`config.mk`:
```
export PLATFORM = ihp-sg13g2
export DESIGN_NAME = jt5205_enc
export DESIGN_NICKNAME = d
export VERILOG_FILES = /design/src/rtl/jt5205_enc.sv
export SDC_FILE = /design/constraint.sdc
export NUM_CORES = 1
export LEC_CHECK = 0
export BUFFER_PORTS_ARGS = -buffer_cell sg13g2_buf_2
export CAP_MARGIN = 30
export CORE_MARGIN = 20
export CORE_UTILIZATION = 55
export DETAILED_ROUTE_END_ITERATION = 10
export HOLD_SLACK_MARGIN = 0.06
export PLACE_DENSITY = 0.77
export SYNTH_ARGS = -nofsm -noshare
export SYNTH_HDL_FRONTEND = slang
export SYNTH_SLANG_ARGS = --single-unit
```
`constraint.sdc`:
```
create_clock -name clk -period 2.9 [get_ports clk]
set_input_delay 0 -clock clk [delete_from_list [all_inputs] [get_ports clk]]
set_output_delay 0 -clock clk [all_outputs]
set_load 0.02 [all_outputs]
```
`src/rtl/jt5205_enc.sv`:
```
// MSM5205-format ADPCM encoder: quantises one 12-bit PCM sample per handshake into a
// 4-bit nibble, tracking the same predictor and step index as the JT5205 decoder.
module jt5205_enc (
  input  logic               clk,
  input  logic               rst,
  input  logic signed [11:0] sample,
  input  logic               sample_valid,
  output logic               sample_ready,
  output logic        [3:0]  nibble,
  output logic               nibble_valid,
  output logic signed [11:0] pred,
  output logic        [5:0]  step_idx
);

  // state  | meaning
  // S_IDLE | waiting for a sample; ready is high
  // S_DIFF | form sign and magnitude of sample - pred
  // S_B2   | compare magnitude against step
  // S_B1   | compare remainder against step/2
  // S_B0   | compare remainder against step/4
  // S_UPD  | update predictor and index, emit nibble
  typedef enum logic [2:0] {S_IDLE, S_DIFF, S_B2, S_B1, S_B0, S_UPD} state_t;

  function automatic logic [10:0] step_lut(input logic [5:0] idx);
    case (idx)
      6'd0:  step_lut = 11'd16;   6'd1:  step_lut = 11'd17;   6'd2:  step_lut = 11'd19;
      6'd3:  step_lut = 11'd21;   6'd4:  step_lut = 11'd23;   6'd5:  step_lut = 11'd25;
      6'd6:  step_lut = 11'd28;   6'd7:  step_lut = 11'd31;   6'd8:  step_lut = 11'd34;
      6'd9:  step_lut = 11'd37;   6'd10: step_lut = 11'd41;   6'd11: step_lut = 11'd45;
      6'd12: step_lut = 11'd50;   6'd13: step_lut = 11'd55;   6'd14: step_lut = 11'd60;
      6'd15: step_lut = 11'd66;   6'd16: step_lut = 11'd73;   6'd17: step_lut = 11'd80;
      6'd18: step_lut = 11'd88;   6'd19: step_lut = 11'd97;   6'd20: step_lut = 11'd107;
      6'd21: step_lut = 11'd118;  6'd22: step_lut = 11'd130;  6'd23: step_lut = 11'd143;
      6'd24: step_lut = 11'd157;  6'd25: step_lut = 11'd173;  6'd26: step_lut = 11'd190;
      6'd27: step_lut = 11'd209;  6'd28: step_lut = 11'd230;  6'd29: step_lut = 11'd253;
      6'd30: step_lut = 11'd279;  6'd31: step_lut = 11'd307;  6'd32: step_lut = 11'd337;
      6'd33: step_lut = 11'd371;  6'd34: step_lut = 11'd408;  6'd35: step_lut = 11'd449;
      6'd36: step_lut = 11'd494;  6'd37: step_lut = 11'd544;  6'd38: step_lut = 11'd598;
      6'd39: step_lut = 11'd658;  6'd40: step_lut = 11'd724;  6'd41: step_lut = 11'd796;
      6'd42: step_lut = 11'd876;  6'd43: step_lut = 11'd963;  6'd44: step_lut = 11'd1060;
      6'd45: step_lut = 11'd1166; 6'd46: step_lut = 11'd1282; 6'd47: step_lut = 11'd1411;
      default: step_lut = 11'd1552;
    endcase
  endfunction

  state_t      r_state;
  logic [11:0] r_sample;
  logic [10:0] r_step;
  logic        r_sign;
  logic [12:0] r_mag;
  logic        r_b2, r_b1, r_b0;
  logic        r_ready;
  logic [3:0]  r_nibble;
  logic        r_valid;
  logic [11:0] r_pred;
  logic [5:0]  r_idx;

  logic [12:0] w_diff;
  logic [12:0] w_mag;
  logic [12:0] w_thr;
  logic        w_ge;
  logic [11:0] w_qn;
  logic [11:0] w_pred_nxt;
  logic [6:0]  w_idx_inc;
  logic [5:0]  w_idx_nxt;

  assign w_diff = {r_sample[11], r_sample} - {r_pred[11], r_pred};
  assign w_mag  = w_diff[12] ? (13'd0 - w_diff) : w_diff;

  always_comb begin
    w_thr = {2'b00, r_step};
    case (r_state)
      S_B1:    w_thr = {3'b000, r_step[10:1]};
      S_B0:    w_thr = {4'b0000, r_step[10:2]};
      default: w_thr = {2'b00, r_step};
    endcase
  end

  assign w_ge = (r_mag >= w_thr);

  assign w_qn = {4'd0, r_step[10:3]}
              + (r_b2 ? {1'b0, r_step}          : 12'd0)
              + (r_b1 ? {2'b00, r_step[10:1]}   : 12'd0)
              + (r_b0 ? {3'b000, r_step[10:2]}  : 12'd0);
  assign w_pred_nxt = r_sign ? (r_pred - w_qn) : (r_pred + w_qn);

  // Widened so that 48 + 8 is visible before clamping.
  assign w_idx_inc = {1'b0, r_idx} + {4'd0, r_b1, r_b0, 1'b0} + 7'd2;
  assign w_idx_nxt = r_b2 ? ((w_idx_inc > 7'd48) ? 6'd48 : w_idx_inc[5:0])
                          : ((r_idx == 6'd0) ? 6'd0 : r_idx - 6'd1);

  always_ff @(posedge clk) begin
    if (rst) begin
      r_state  <= S_IDLE;
      r_sample <= '0;
      r_step   <= '0;
      r_sign   <= 1'b0;
      r_mag    <= '0;
      r_b2     <= 1'b0;
      r_b1     <= 1'b0;
      r_b0     <= 1'b0;
      r_ready  <= 1'b1;
      r_nibble <= '0;
      r_valid  <= 1'b0;
      r_pred   <= '0;
      r_idx    <= '0;
    end else begin
      r_valid <= 1'b0;
      case (r_state)
        S_IDLE: if (sample_valid) begin
          r_sample <= sample;
          r_step   <= step_lut(r_idx);
          r_ready  <= 1'b0;
          r_state  <= S_DIFF;
        end
        S_DIFF: begin
          r_sign  <= w_diff[12];
          r_mag   <= w_mag;
          r_state <= S_B2;
        end
        S_B2: begin
          r_b2 <= w_ge;
          if (w_ge) r_mag <= r_mag - w_thr;
          r_state <= S_B1;
        end
        S_B1: begin
          r_b1 <= w_ge;
          if (w_ge) r_mag <= r_mag - w_thr;
          r_state <= S_B0;
        end
        S_B0: begin
          r_b0 <= w_ge;
          if (w_ge) r_mag <= r_mag - w_thr;
          r_state <= S_UPD;
        end
        S_UPD: begin
          r_pred   <= w_pred_nxt;
          r_idx    <= w_idx_nxt;
          r_nibble <= {r_sign, r_b2, r_b1, r_b0};
          r_valid  <= 1'b1;
          r_ready  <= 1'b1;
          r_state  <= S_IDLE;
        end
        default: begin
          r_ready <= 1'b1;
          r_state <= S_IDLE;
        end
      endcase
    end
  end

  assign sample_ready = r_ready;
  assign nibble       = r_nibble;
  assign nibble_valid = r_valid;
  assign pred         = r_pred;
  assign step_idx     = r_idx;

endmodule

```
[Word-level counts from Yosys, hierarchy flattened]
Memories as Yosys holds them, arrays and structs flattened. A register that Yosys moved wholly into a read port is not among the register bits.
Index checks and enable logic that the tools add are counted.
Widths: inputs -> output; s select.
Storage, ports and cells
  input port bits: 15
  flip-flop bits (word level): 56
  word-level logic and storage cells: 58
  output and inout port bits: 24
  memory bits (read-only): 704
  memories: 1
Memories
  (no name shown): depth 64, width 11, read ports 1, clocked after memory_dff 1, write ports 0, RTL line 25  | case (idx)
Operators by class
  equal/unequal tests: 7
  bitwise logic cells: 1
  add/subtract/negate cells: 11
  $lt $le $gt $ge: 2
  mux-type cells: 16
  reductions and logical operators: 8
Operators with widths (number)
  $mux 13: 2
  $pmux 13 s2: 1
  $pmux 11 s2: 1
  $mux 6: 3
  $pmux 3 s5: 1
  $ge 13x13->1: 1
  $sub 1x13->13 const A: 1
  $sub 12x12->13: 1
  $sub 13x13->13: 1
  $add 12x10->12: 1
  $add 12x12->12: 1
  $add 12x9->12: 1
  $add 8x11->12: 1
  $mux 12: 1
  $sub 12x12->12: 1
  $mux 11: 1
  $mux 10: 1
  $mux 9: 1
  $add 6x3->7: 1
  $add 7x2->7 const B: 1
  $gt 7x6->1 const B: 1
  $eq 3x2->1 const B: 2
  $eq 3x3->1 const B: 2
  $logic_not 6->1: 1
  13 further kinds: 16

[Depth between registers and ports, before layout]
Gate-level depths: netlist (run 1).
  depth after elaboration: 6
  gate-level depth with buffers: 23
  gate-level depth less buffers: 17

[Worst setup path before layout (run 1)]
No wires, ideal clock.
  path kind: register to register
  start point: reg r_step[2]
  end point: reg r_pred[10], in the netlist pred[10]
  period minus slack after synthesis: 2.849 ns
  cell stages (with the launch flop): 22
  buffers on the path: 4
  slack: 0.051 ns
  data arrival time: 2.724 ns
  setup time: 0.124 ns
  required time: 2.776 ns
  path through: dfrbpq_1 -> buf_4 -> nand2_1 -> xnor2_1 -> xnor2_1 -> a221oi_1 -> buf_2 -> xnor2_1 -> a22oi_1 -> a221oi_1 -> nand3_1 -> xnor2_1 -> a221oi_1 -> buf_4 -> a21oi_2 -> o21ai_1 -> nand4_1 -> nand4_1 -> buf_4 -> mux2_1 -> a21o_1 -> a21oi_2
On the way
  longest elaborated chain between the ends: 6
  elaborated cells on any way between the ends: 9
  classes of those cells: add/sub (5); mux (4)
RTL lines
  from (decl): RTL line 48  | logic [10:0] r_step;
  $mux 11: RTL line 82  | + (r_b2 ? {1'b0, r_step} : 12'd0)
  $add 8x11->12: RTL line 82
  $add 12x10->12: RTL line 83  | + (r_b1 ? {2'b00, r_step[10:1]} : 12'd0)
  $add 12x9->12 *: RTL line 84  | + (r_b0 ? {3'b000, r_step[10:2]} : 12'd0);
  $add 12x12->12 / $sub 12x12->12 (equally long branches): RTL line 85  | assign w_pred_nxt = r_sign ? (r_pred - w_qn) : (r_pred + w_qn);
  $mux 12 *: RTL line 85
  to (signal assigned): RTL line 137  | r_pred <= w_pred_nxt;
  to (decl): RTL line 55  | logic [11:0] r_pred;
Every way passes the cells marked *; elsewhere a longest branch is shown, timed or not.
A chain may end at the register's enable or synchronous reset.

[Worst setup path after layout (run 1)]
  start point: reg r_b2
  end point: reg r_pred[9], in the netlist pred[9]
On the way
  longest elaborated chain between the ends: 6
  elaborated cells on any way between the ends: 7
  classes of those cells: add/sub (5); mux (2)
RTL lines
  from (decl): RTL line 51  | logic r_b2, r_b1, r_b0;
  from (signal assigned): RTL line 122  | r_b2 <= w_ge;
  $mux 11 *: RTL line 82
  $add 8x11->12 *: RTL line 82
  $add 12x10->12 *: RTL line 83
  $add 12x9->12 *: RTL line 84
  $add 12x12->12 / $sub 12x12->12 (equally long branches): RTL line 85
  $mux 12 *: RTL line 85
Marked as above.

==> results of run 1 <==
-- routing by layer --
| metal | track usage (%) | wire, um |
|---|---|---|
| Metal2 | 29.54 | 18960 |
| Metal3 | 16.82 | 15330 |
| Metal4 | 0.1896 | 2225 |
| Metal5 | 0 | 6 |
-- cell families after synthesis --
group,share of synthesized area (%)
simple gates,31.98
compound gates,24.70
buf+inv,8.950
xor+xnor,10.05
flops,21.85
mux,2.416
other cells,0.04832
-- worst paths after layout --
check             slack, ns     endpoint  depth (start not counted)
setup / recovery      -0.26      pred[9]                         23
setup reg to reg      -0.26      pred[9]                         23
hold / removal         0.25  r_sample[1]                          4
hold reg to reg        0.28    r_mag[12]                          2
-- synth_stat cells, types with 5 or more instances --
master,count
inv_1,49
nor2b_1,34
nor2_1,125
nor3_1,50
nand4_1,19
and2_1,30
a21oi_1,123
a21o_1,29
or3_1,14
dfrbpq_1,67
nand2_1,155
buf_1,95
nand2b_1,38
nand3b_1,14
or2_1,12
xor2_1,27
nand3_1,48
a221oi_1,35
buf_2,18
mux2_1,20
buf_4,8
nor4_1,8
and3_1,5
a22oi_1,51
xnor2_1,77
o21ai_1,122
-- sequential cells by signal, summed over array words and instances, names as in the netlist --
signal and flops:
nibble 4, nibble_valid 1, pred 12, r_b0 1, r_b1 1, r_b2 1, r_mag 13, r_sample 12
r_sign 1, r_state 3, r_step 11, sample_ready 1, step_idx 6
-- power by group through the flow --
stage	clock, uW	sequential, uW	combinational, uW
2_1_floorplan	0	1390	868
3_3_place_gp	0	1410	1140
3_5_place_dp	0	1410	1180
4_1_cts	1210	1410	1240
5_1_grt	1250	1420	1500
6_report	1200	1410	1370
-- final cells by class --
cell class	instances	area share (%)
Multi-Input combinational cell	1049	55.71
Timing Repair Buffer	406	18.33
Sequential cell	67	17.45
Clock buffer	17	3.970
Tie cell	67	2.576
Inverter	51	1.586
Clock inverter	13	0.3749
-- critical path, cell delays in order, from the launching register on --
cell	delay, ns
dfrbpq_2	0.21
buf_2	0.14
inv_1	0.12
a21o_1	0.15
a221oi_1	0.15
buf_2	0.15
xnor2_1	0.09
a22oi_1	0.15
buf_1	0.11
o21ai_1	0.06
buf_2	0.11
buf_1	0.08
and2_1	0.07
nor3_1	0.10
nand4_1	0.17
buf_1	0.12
a21oi_2	0.10
o21ai_1	0.14
a221oi_1	0.16
nand4_1	0.14
buf_4	0.12
xnor2_1	0.13
or3_1	0.16
a21oi_2	0.07
-- what timing repair did --
action / 4_1_cts / 5_1_grt
hold endpoints to repair: 21 / 0
pin swaps: 36 / 50
setup endpoints to repair: 11 / 21
setup buffers: 23 / 30
hold buffers: 18 / 0
resized for setup: 29 / 36
-- through the flow --
step | cell area, um^2 | TNS (ns) | total power [uW] | utilization [%] | setup slack [ns]
floorplan | 15500 | 0 | 2254 | - | 0.05134
global placement | 17130 | -0.4232 | 2552 | 64.00 | -0.1473
detailed placement | 17130 | -0.9110 | 2593 | 64.00 | -0.2823
CTS | 18520 | -0.1979 | 3855 | 69.19 | -0.09453
global route | 18880 | -5.604 | 4172 | 70.54 | -0.4963
finish | 18880 | -1.011 | 3985 | 70.54 | -0.2565
-- cell usage in the layout, fill, tap and decap left out, drive strengths merged, types with 18 or more instances in the layout --
cell and instances:
dfrbpq 67, inv 64, nand3 48, nand2 157
dlygate4sd3 18, and2 30, nand2b 38, a22oi 51
nand4 19, xor2 27, nor3 51, buf 405
tiehi 67, nor2 126, nor2b 34, xnor2 77
mux2 20, a21o 29, o21ai 122, a21oi 127
a221oi 35
==> results.sh, run 1 <==
export IMPL_status="finished, violations left"
export IMPL_violations="fanout limit, setup timing"
export IMPL_place_congestion=0.4959
export IMPL_clock_sinks=67
export IMPL_multi_input_area_um2=10520
export IMPL_cts_tree="built"
export IMPL_fin_hold_ws_ns=0.2530
export IMPL_grt_max_degree=17
export IMPL_grt_ovfl_total=0
export IMPL_fp_coreArea_um2=26760
export IMPL_cts_buffer_depth=2
export IMPL_fmax_ghz=0.3168
export IMPL_num_vias=10221
export IMPL_initial_core_util_pct=56.14
export IMPL_fin_cells=1670
export IMPL_dp_cells=1576
export IMPL_fin_skew_ns=0.009520
export IMPL_grt_use_total_pct=11.27
export IMPL_yosysTopAreaCellShare_pct=21.85
export IMPL_max_vdd_ir_drop_mv=7.409
export IMPL_post_route_min_period_ns=3.156
export IMPL_dieWidth_um=205.3
export IMPL_antenna_found_initial=0
export IMPL_period_share_pct=108.8
export IMPL_tightestPinTransition_ns=0.3835
export IMPL_net_switching_power_uw=1169
export IMPL_required_ns=3.07
export IMPL_path_clk_slew_ns=0.03
export IMPL_dp_hpwl_mm=27.91
export IMPL_setup_viol=12
export IMPL_intPower_uw=2815
export IMPL_powerDensity_nw_per_um2=211.1
export IMPL_power_frac_comb_pct=34.4
export IMPL_synth_warnings=1
export IMPL_synthFlopType="dfrbpq_1"
export IMPL_clk_latency_ns=0.30
export IMPL_num_rows=43
export IMPL_viasPerCell=6.120
export IMPL_pwr_share_clk_pct=30.2
export IMPL_ios=39
export IMPL_die_height_um=205.3
export IMPL_cp_arrival_ns=3.33
export IMPL_synth_area_um2=15020
export IMPL_fanout_violations=1
export IMPL_slew_viol_final=0
export IMPL_nNetsFinal=1674
export IMPL_end_kind="flip-flop"
export IMPL_final_seq_area_um2=3295
export IMPL_ys_types=36
export IMPL_worst_slack_ns=-0.2565
export IMPL_syn2layout_area_growth_pct=25.65
export IMPL_synth_seq_cells=67
export IMPL_critical_path_max_fanout=8
export IMPL_cts_root_buffer="buf_8"
export IMPL_ys_seq_area_share_pct=21.85
export IMPL_totalWireLength_mm=36.52
export IMPL_r2r_start="r_b2"
export IMPL_swShare_pct=29.34
export IMPL_hold_violations=0
export IMPL_relSlewSlack_pct=84.70
export IMPL_grt_pass1_wl_mm=57.59
export IMPL_startpoint_type="flip-flop"
export IMPL_netlist_instances=1293
export IMPL_avgSynthCellArea_um2=11.62
export IMPL_n_tap_cell=0
export IMPL_hp_class="primary input to flip-flop"
export IMPL_cts_buffers=17
export IMPL_dieArea_um2=42140
export IMPL_num_fill_cells=1339
export IMPL_diodes=0
export IMPL_drive_gt1_share_pct=9.641
export IMPL_io_buffer_count=38
export IMPL_synth_area_leaders="dfrbpq_1 (22%), nand2_1 (7.5%), xnor2_1 (7.4%), a21oi_1 (7.4%), o21ai_1 (7.4%)"
export IMPL_leakage_uw=0.6064
export IMPL_drc=0
export IMPL_drv_cap=0
export IMPL_crit_type="flip-flop to flip-flop"
export IMPL_synth_top_area_cell="dfrbpq_1"
export IMPL_detail_route_antenna_nets=0
export IMPL_rsz0062_at_grt="true"
export IMPL_drtPass1Iterations=5
export IMPL_seq_power_share_pct=35.4
export IMPL_htree_levels=4
export IMPL_worstHoldStart="sample[1]"
export IMPL_first_iter_violations=825
export IMPL_grt_pass1_vias=9460
export IMPL_post_drt_wl_per_cell_um=21.87
export IMPL_crit_start="r_b2"
No activity file was read; power rests on OpenSTA's default activity.
==> run 2, diff against run 1 <==
- CORE_UTILIZATION: 55 -> 29
- PLACE_DENSITY: 0.77 -> 0.46
==> results.sh, run 2 (synthesis results as in run 1) <==
export IMPL_worst_slack_ns=-0.1308
export IMPL_num_vias=9735
export IMPL_tightestPinTransition_ns=0.5218
export IMPL_startpoint_type="flip-flop"
export IMPL_rsz0062_at_grt="true"
export IMPL_relSlewSlack_pct=79.19
export IMPL_max_vdd_ir_drop_mv=4.456
export IMPL_period_share_pct=104.5
export IMPL_grt_pass1_vias=9670
export IMPL_dieArea_um2=71610
export IMPL_path_cells="buf_8, nand2_2, xnor2_1, xor2_1, buf_1, xnor2_1, xnor2_1, a22oi_1, a221oi_1, nand3_1, buf_1, mux2_1, a221oi_1, buf_2, buf_2, buf_1, o21ai_1, a21oi_2, o21ai_1, nand4_1, buf_4, mux2_1, nand3_1, a21oi_2"
export IMPL_largest_register_ff_count=13
export IMPL_clock_sinks=67
export IMPL_fmax_ghz=0.3299
export IMPL_setup_viol=4
export IMPL_fanout_violations=1
export IMPL_drive_gt1_share_pct=9.561
export IMPL_fp_coreArea_um2=50630
export IMPL_dieWidth_um=267.6
export IMPL_cts_root_buffer="buf_8"
export IMPL_regMostFlops="r_mag"
export IMPL_htree_levels=4
export IMPL_layout_commonest_cell="buf_1"
export IMPL_initial_core_util_pct=29.67
export IMPL_cts_tree="built"
export IMPL_hp_class="primary input to flip-flop"
export IMPL_ios=39
export IMPL_totalWireLength_mm=37.92
export IMPL_crit_type="flip-flop to flip-flop"
export IMPL_cpMaxStageDelayCell="dfrbpq_2"
export IMPL_drc=0
export IMPL_fin_cells=1684
export IMPL_grt_max_degree=17
export IMPL_antenna_found_initial=0
export IMPL_cts_buffer_depth=2
export IMPL_end_kind="flip-flop"
export IMPL_grt_ovfl_total=0
export IMPL_grt_use_total_pct=6.927
export IMPL_fin_hold_ws_ns=0.2440
export IMPL_violations="fanout limit, setup timing"
export IMPL_num_rows=59
export IMPL_first_iter_violations=481
export IMPL_viasPerCell=5.781
export IMPL_path_clk_slew_ns=0.03
export IMPL_dp_cells=1602
export IMPL_detail_route_antenna_nets=0
export IMPL_n_tap_cell=0
export IMPL_cts_buffers=17
export IMPL_final_design_area_no_fill_um2=18920
export IMPL_finalSetupTns_ns=-0.4167
export IMPL_max_stage_delay_ns=0.22
export IMPL_powerDensity_nw_per_um2=210.2
export IMPL_io_buffer_count=38
export IMPL_nNetsFinal=1688
export IMPL_place_congestion=0.4824
export IMPL_dp_hpwl_mm=30.94
export IMPL_status="finished, violations left"
export IMPL_die_height_um=267.6
export IMPL_hold_violations=0
export IMPL_leakage_uw=2.033
export IMPL_cp_arrival_ns=3.21
export IMPL_drtPass1Iterations=4
export IMPL_drv_cap=0
export IMPL_slew_viol_final=0
export IMPL_post_route_min_period_ns=3.031
export IMPL_critical_path_max_fanout=7
export IMPL_grt_pass1_wl_mm=59.86
export IMPL_fin_util_pct=37.37
export IMPL_clk_latency_ns=0.31
export IMPL_diodes=0
export IMPL_post_drt_wl_per_cell_um=22.52
export IMPL_layout_common_cells="buf_1 (300), nand2_1 (153), nor2_1 (122), o21ai_1 (122), a21oi_1 (114)"
export IMPL_syn2layout_area_growth_pct=25.94
export IMPL_required_ns=3.08
export IMPL_fin_skew_ns=0.01563
export IMPL_place_area_um2=17380
==> run 2: worst paths after layout <==
| path | startpoint | depth (start not counted) | end | slack, ns |
|---|---|---|---|---|
| max | r_b1 | 24 | pred[10] | -0.13 |
| min reg2reg | r_mag[12] | 2 | r_mag[12] | 0.28 |
| min | sample[5] | 4 | r_sample[5] | 0.24 |
| max reg2reg | r_b1 | 24 | pred[10] | -0.13 |
==> run 2: routing by layer <==
| layer | track usage (%) | wire, um |
|---|---|---|
| Metal5 | 0 | 3 |
| Metal4 | 0 | 953 |
| Metal3 | 11.60 | 17310 |
| Metal2 | 16.59 | 19650 |
==> run 2: final cells by class <==
| cell class | count | area [um^2] |
|---|---|---|
| Tie cell | 67 | 486.3 |
| Inverter | 51 | 286.7 |
| Clock buffer | 17 | 749.3 |
| Fill cell | 3495 | 31710 |
| Clock inverter | 13 | 70.76 |
| Timing Repair Buffer | 420 | 3565 |
| Multi-Input combinational cell | 1049 | 10460 |
| Sequential cell | 67 | 3299 |
==> run 2: critical path: cells and delay by family, from the launching register on <==
kind / cells / cell delay, ns
compound gates: 7 / 0.74
buf+inv: 7 / 0.69
mux: 2 / 0.27
simple gates: 4 / 0.45
xor+xnor: 4 / 0.54
flops: 1 / 0.22
==> run 2: per-stage QoR <==
stage	worst slack [ns]	power, uW
2_1_floorplan	0.05134	2254
3_3_place_gp	-0.1631	2634
3_5_place_dp	-0.1903	2642
4_1_cts	-0.09456	3943
5_1_grt	-0.3560	4211
6_report	-0.1308	3978
==> run 2: report_power, final <==
part           switching (uW)  internal, uW
Sequential               56.6          1350
Clock                     388           839
Combinational             721           618
Total                    1170          2810
==> run 2: repair_timing <==
item / 4_1_cts / 5_1_grt
hold buffers: 14 / 0
resized for setup: 17 / 34
setup endpoints to repair: 18 / 21
hold endpoints to repair: 21 / 0
setup buffers: 25 / 15
pin swaps: 34 / 47
==> run 3, diff against run 2 <==
- ABC_AREA: unset -> 1
- PLACE_DENSITY: 0.46 -> 0.47
==> results.sh, run 3 <==
export IMPL_max_vdd_ir_drop_mv=5.373
export IMPL_synth_area_leaders="dfrbpq_1 (27%), nand2_1 (13%), a21oi_1 (8.6%), xnor2_1 (7.9%), o21ai_1 (6.5%)"
export IMPL_synth_seq_cells=67
export IMPL_avgSynthCellArea_um2=11.82
export IMPL_dp_hpwl_mm=21.95
export IMPL_nNetsFinal=1223
export IMPL_htree_levels=4
export IMPL_end_kind="flip-flop"
export IMPL_synth_area_mux_share_pct=0
export IMPL_fp_coreArea_um2=40970
export IMPL_powerDensity_nw_per_um2=301.7
export IMPL_place_ws_ns=0.03705
export IMPL_finalSetupTns_ns=0
export IMPL_drv_cap=0
export IMPL_yosysMostFrequentCell="nand2_1"
export IMPL_synthFlopType="dfrbpq_1"
export IMPL_num_rows=53
export IMPL_clk_latency_ns=0.30
export IMPL_initial_core_util_pct=29.72
export IMPL_cp_arrival_ns=2.88
export IMPL_max_stage_delay_ns=0.21
export IMPL_cts_tree="built"
export IMPL_ys_types=35
export IMPL_totalWireLength_mm=27.09
export IMPL_fanout_violations=1
export IMPL_path_delay_family="simple AND/OR/NAND/NOR gates"
export IMPL_crit_path_frequent_cell="nand2_2"
export IMPL_crit_type="flip-flop to flip-flop"
export IMPL_period_share_pct=93.17
export IMPL_path_clk_slew_ns=0.03
export IMPL_fin_skew_ns=0.007447
export IMPL_synthTopCellsByCount="nand2_1 (216), a21oi_1 (116), inv_1 (112)"
export IMPL_relSlewSlack_pct=83.58
export IMPL_layout_commonest_cell="nand2_1"
export IMPL_setup_viol=0
export IMPL_dieWidth_um=244.9
export IMPL_tightestPinTransition_ns=0.4117
export IMPL_grt_ovfl_total=0
export IMPL_regMostFlops="r_mag"
export IMPL_cts_buffers=17
export IMPL_ios=39
export IMPL_rsz0062_at_grt="true"
export IMPL_cpMaxStageDelayCell="dfrbpq_2"
export IMPL_n_tap_cell=0
export IMPL_dieArea_um2=59970
export IMPL_die_height_um=244.9
export IMPL_worst_slack_ns=0.1982
export IMPL_grt_use_total_pct=6.071
export IMPL_drtPass1Iterations=4
export IMPL_grt_pass1_vias=6785
export IMPL_violations="fanout limit"
export IMPL_synth_xor_xnor_area_share_pct=10.37
export IMPL_grt_pass1_wl_mm=42.59
export IMPL_synth_comb_area_leader="simple AND/OR/NAND/NOR gates"
export IMPL_status="finished, violations left"
export IMPL_r2r_start="r_step[4]"
export IMPL_antenna_found_initial=0
export IMPL_hp_class="primary input to flip-flop"
export IMPL_syn2layout_area_growth_pct=16.04
export IMPL_drive_gt1_share_pct=12.55
export IMPL_grt_max_degree=17
export IMPL_place_congestion=0.4770
export IMPL_viasPerCell=5.509
export IMPL_required_ns=3.08
export IMPL_yosys_area_share_simple_pct=30.63
export IMPL_slew_viol_final=0
export IMPL_first_iter_violations=341
export IMPL_post_route_min_period_ns=2.702
export IMPL_io_buffer_count=38
export IMPL_diodes=0
export IMPL_startpoint_type="flip-flop"
export IMPL_cts_buffer_depth=2
export IMPL_critPathBufInv=5
export IMPL_detail_route_antenna_nets=0
export IMPL_num_vias=6716
export IMPL_crit_start="r_step[4]"
export IMPL_synth_compound_area_share_pct=19.49
export IMPL_fmax_ghz=0.3701
export IMPL_synth_warnings=1
export IMPL_synth_top_area_cell="dfrbpq_1"
export IMPL_hold_violations=0
export IMPL_yosysTopAreaCellShare_pct=26.96
export IMPL_largest_register_ff_count=13
export IMPL_layout_common_cells="nand2_1 (202), inv_1 (124), a21oi_1 (112)"
export IMPL_post_drt_wl_per_cell_um=22.22
export IMPL_synth_area_um2=12170
export IMPL_worstHoldStart="rst"
export IMPL_leakage_uw=1.718
export IMPL_critical_path_max_fanout=5
export IMPL_netlist_instances=1030
export IMPL_cts_root_buffer="buf_8"
export IMPL_clock_sinks=67
export IMPL_drc=0
export IMPL_ys_seq_area_share_pct=26.96
[run 3: cell count changes after synthesis, sizes merged, moves of 16 or more]
cell,delta
nor2b,-23
buf,-68
nand4,-18
a22oi,-29
o21ai,-35
nor2,-61
and2,-27
a221oi,-23
inv,+69
nand3,+16
mux2,-20
a21o,-22
nor3,-32
nand2,+96
[run 3: timing repair]
action                                  in CTS  in global routing
setup buffers                                0                 27
hold endpoints to repair                    20                  0
hold buffers                                14                  0
endpoints found under the setup margin       0                 15
gates resized for setup                      0                 36
[run 3: kinds of logic (layout without fill, tap and decap cells)]
| logic type | after synthesis | in the layout |
|---|---|---|
| AND/OR/NAND/NOR | 452 | 452 |
| AO/OA/AOI/OAI | 246 | 246 |
| buffers and inverters | 177 | 300 |
| XOR/XNOR | 87 | 87 |
| flip-flops | 67 | 67 |
| other | 1 | 67 |
[run 3: tightest hold or removal path, delay by kind of cell]
family,cells,cell delay [ns]
buffers and inverters,2,0.47
AO/OA/AOI/OAI,1,0.05
[run 3: where the power goes]
group          internal (uW)  switching (uW)
clock                    839             375
sequential              1430            78.1
combinational            627             915
[run 3: layer usage]
layer,GRT usage (%),wire length (um),vias to the layer above
Metal5,0,0,-
Metal4,0,229,0
Metal3,10.34,12670,44
Metal2,14.34,14180,2977
Metal1,-,-,3695
[run 3: layout make-up]
cell class                 instances  area, um^2
clock inverter                    13       70.76
multi-input combinational        785        7444
clock buffer                      17       749.3
sequential                        67        3291
timing repair buffer             150        1359
inverter                         120       725.8
tie                               67       486.3
fill                            2846       26840
[run 3: worst paths after layout]
| kind | end | slack, ns | cells past startpoint |
|---|---|---|---|
| max | pred[10] | 0.20 | 29 |
| min | step_idx[4] | 0.26 | 3 |
| max reg2reg | pred[10] | 0.20 | 29 |
| min reg2reg | r_mag[12] | 0.29 | 2 |
[run 3: stage by stage]
stage               instance area [um^2]  utilization, %  std cells  total power, uW  hold WS, ns
CTS                                13790           33.66       1192             4234       0.2336
global placement                   12740           31.10       1148             2987       0.1996
detailed placement                 12740           31.10       1148             2986       0.2035
finish                             14130           34.48       1219             4262       0.2584
global route                       14130           34.48       1219             4552       0.2475
floorplan                          12650               -       1096             2696       0.1276
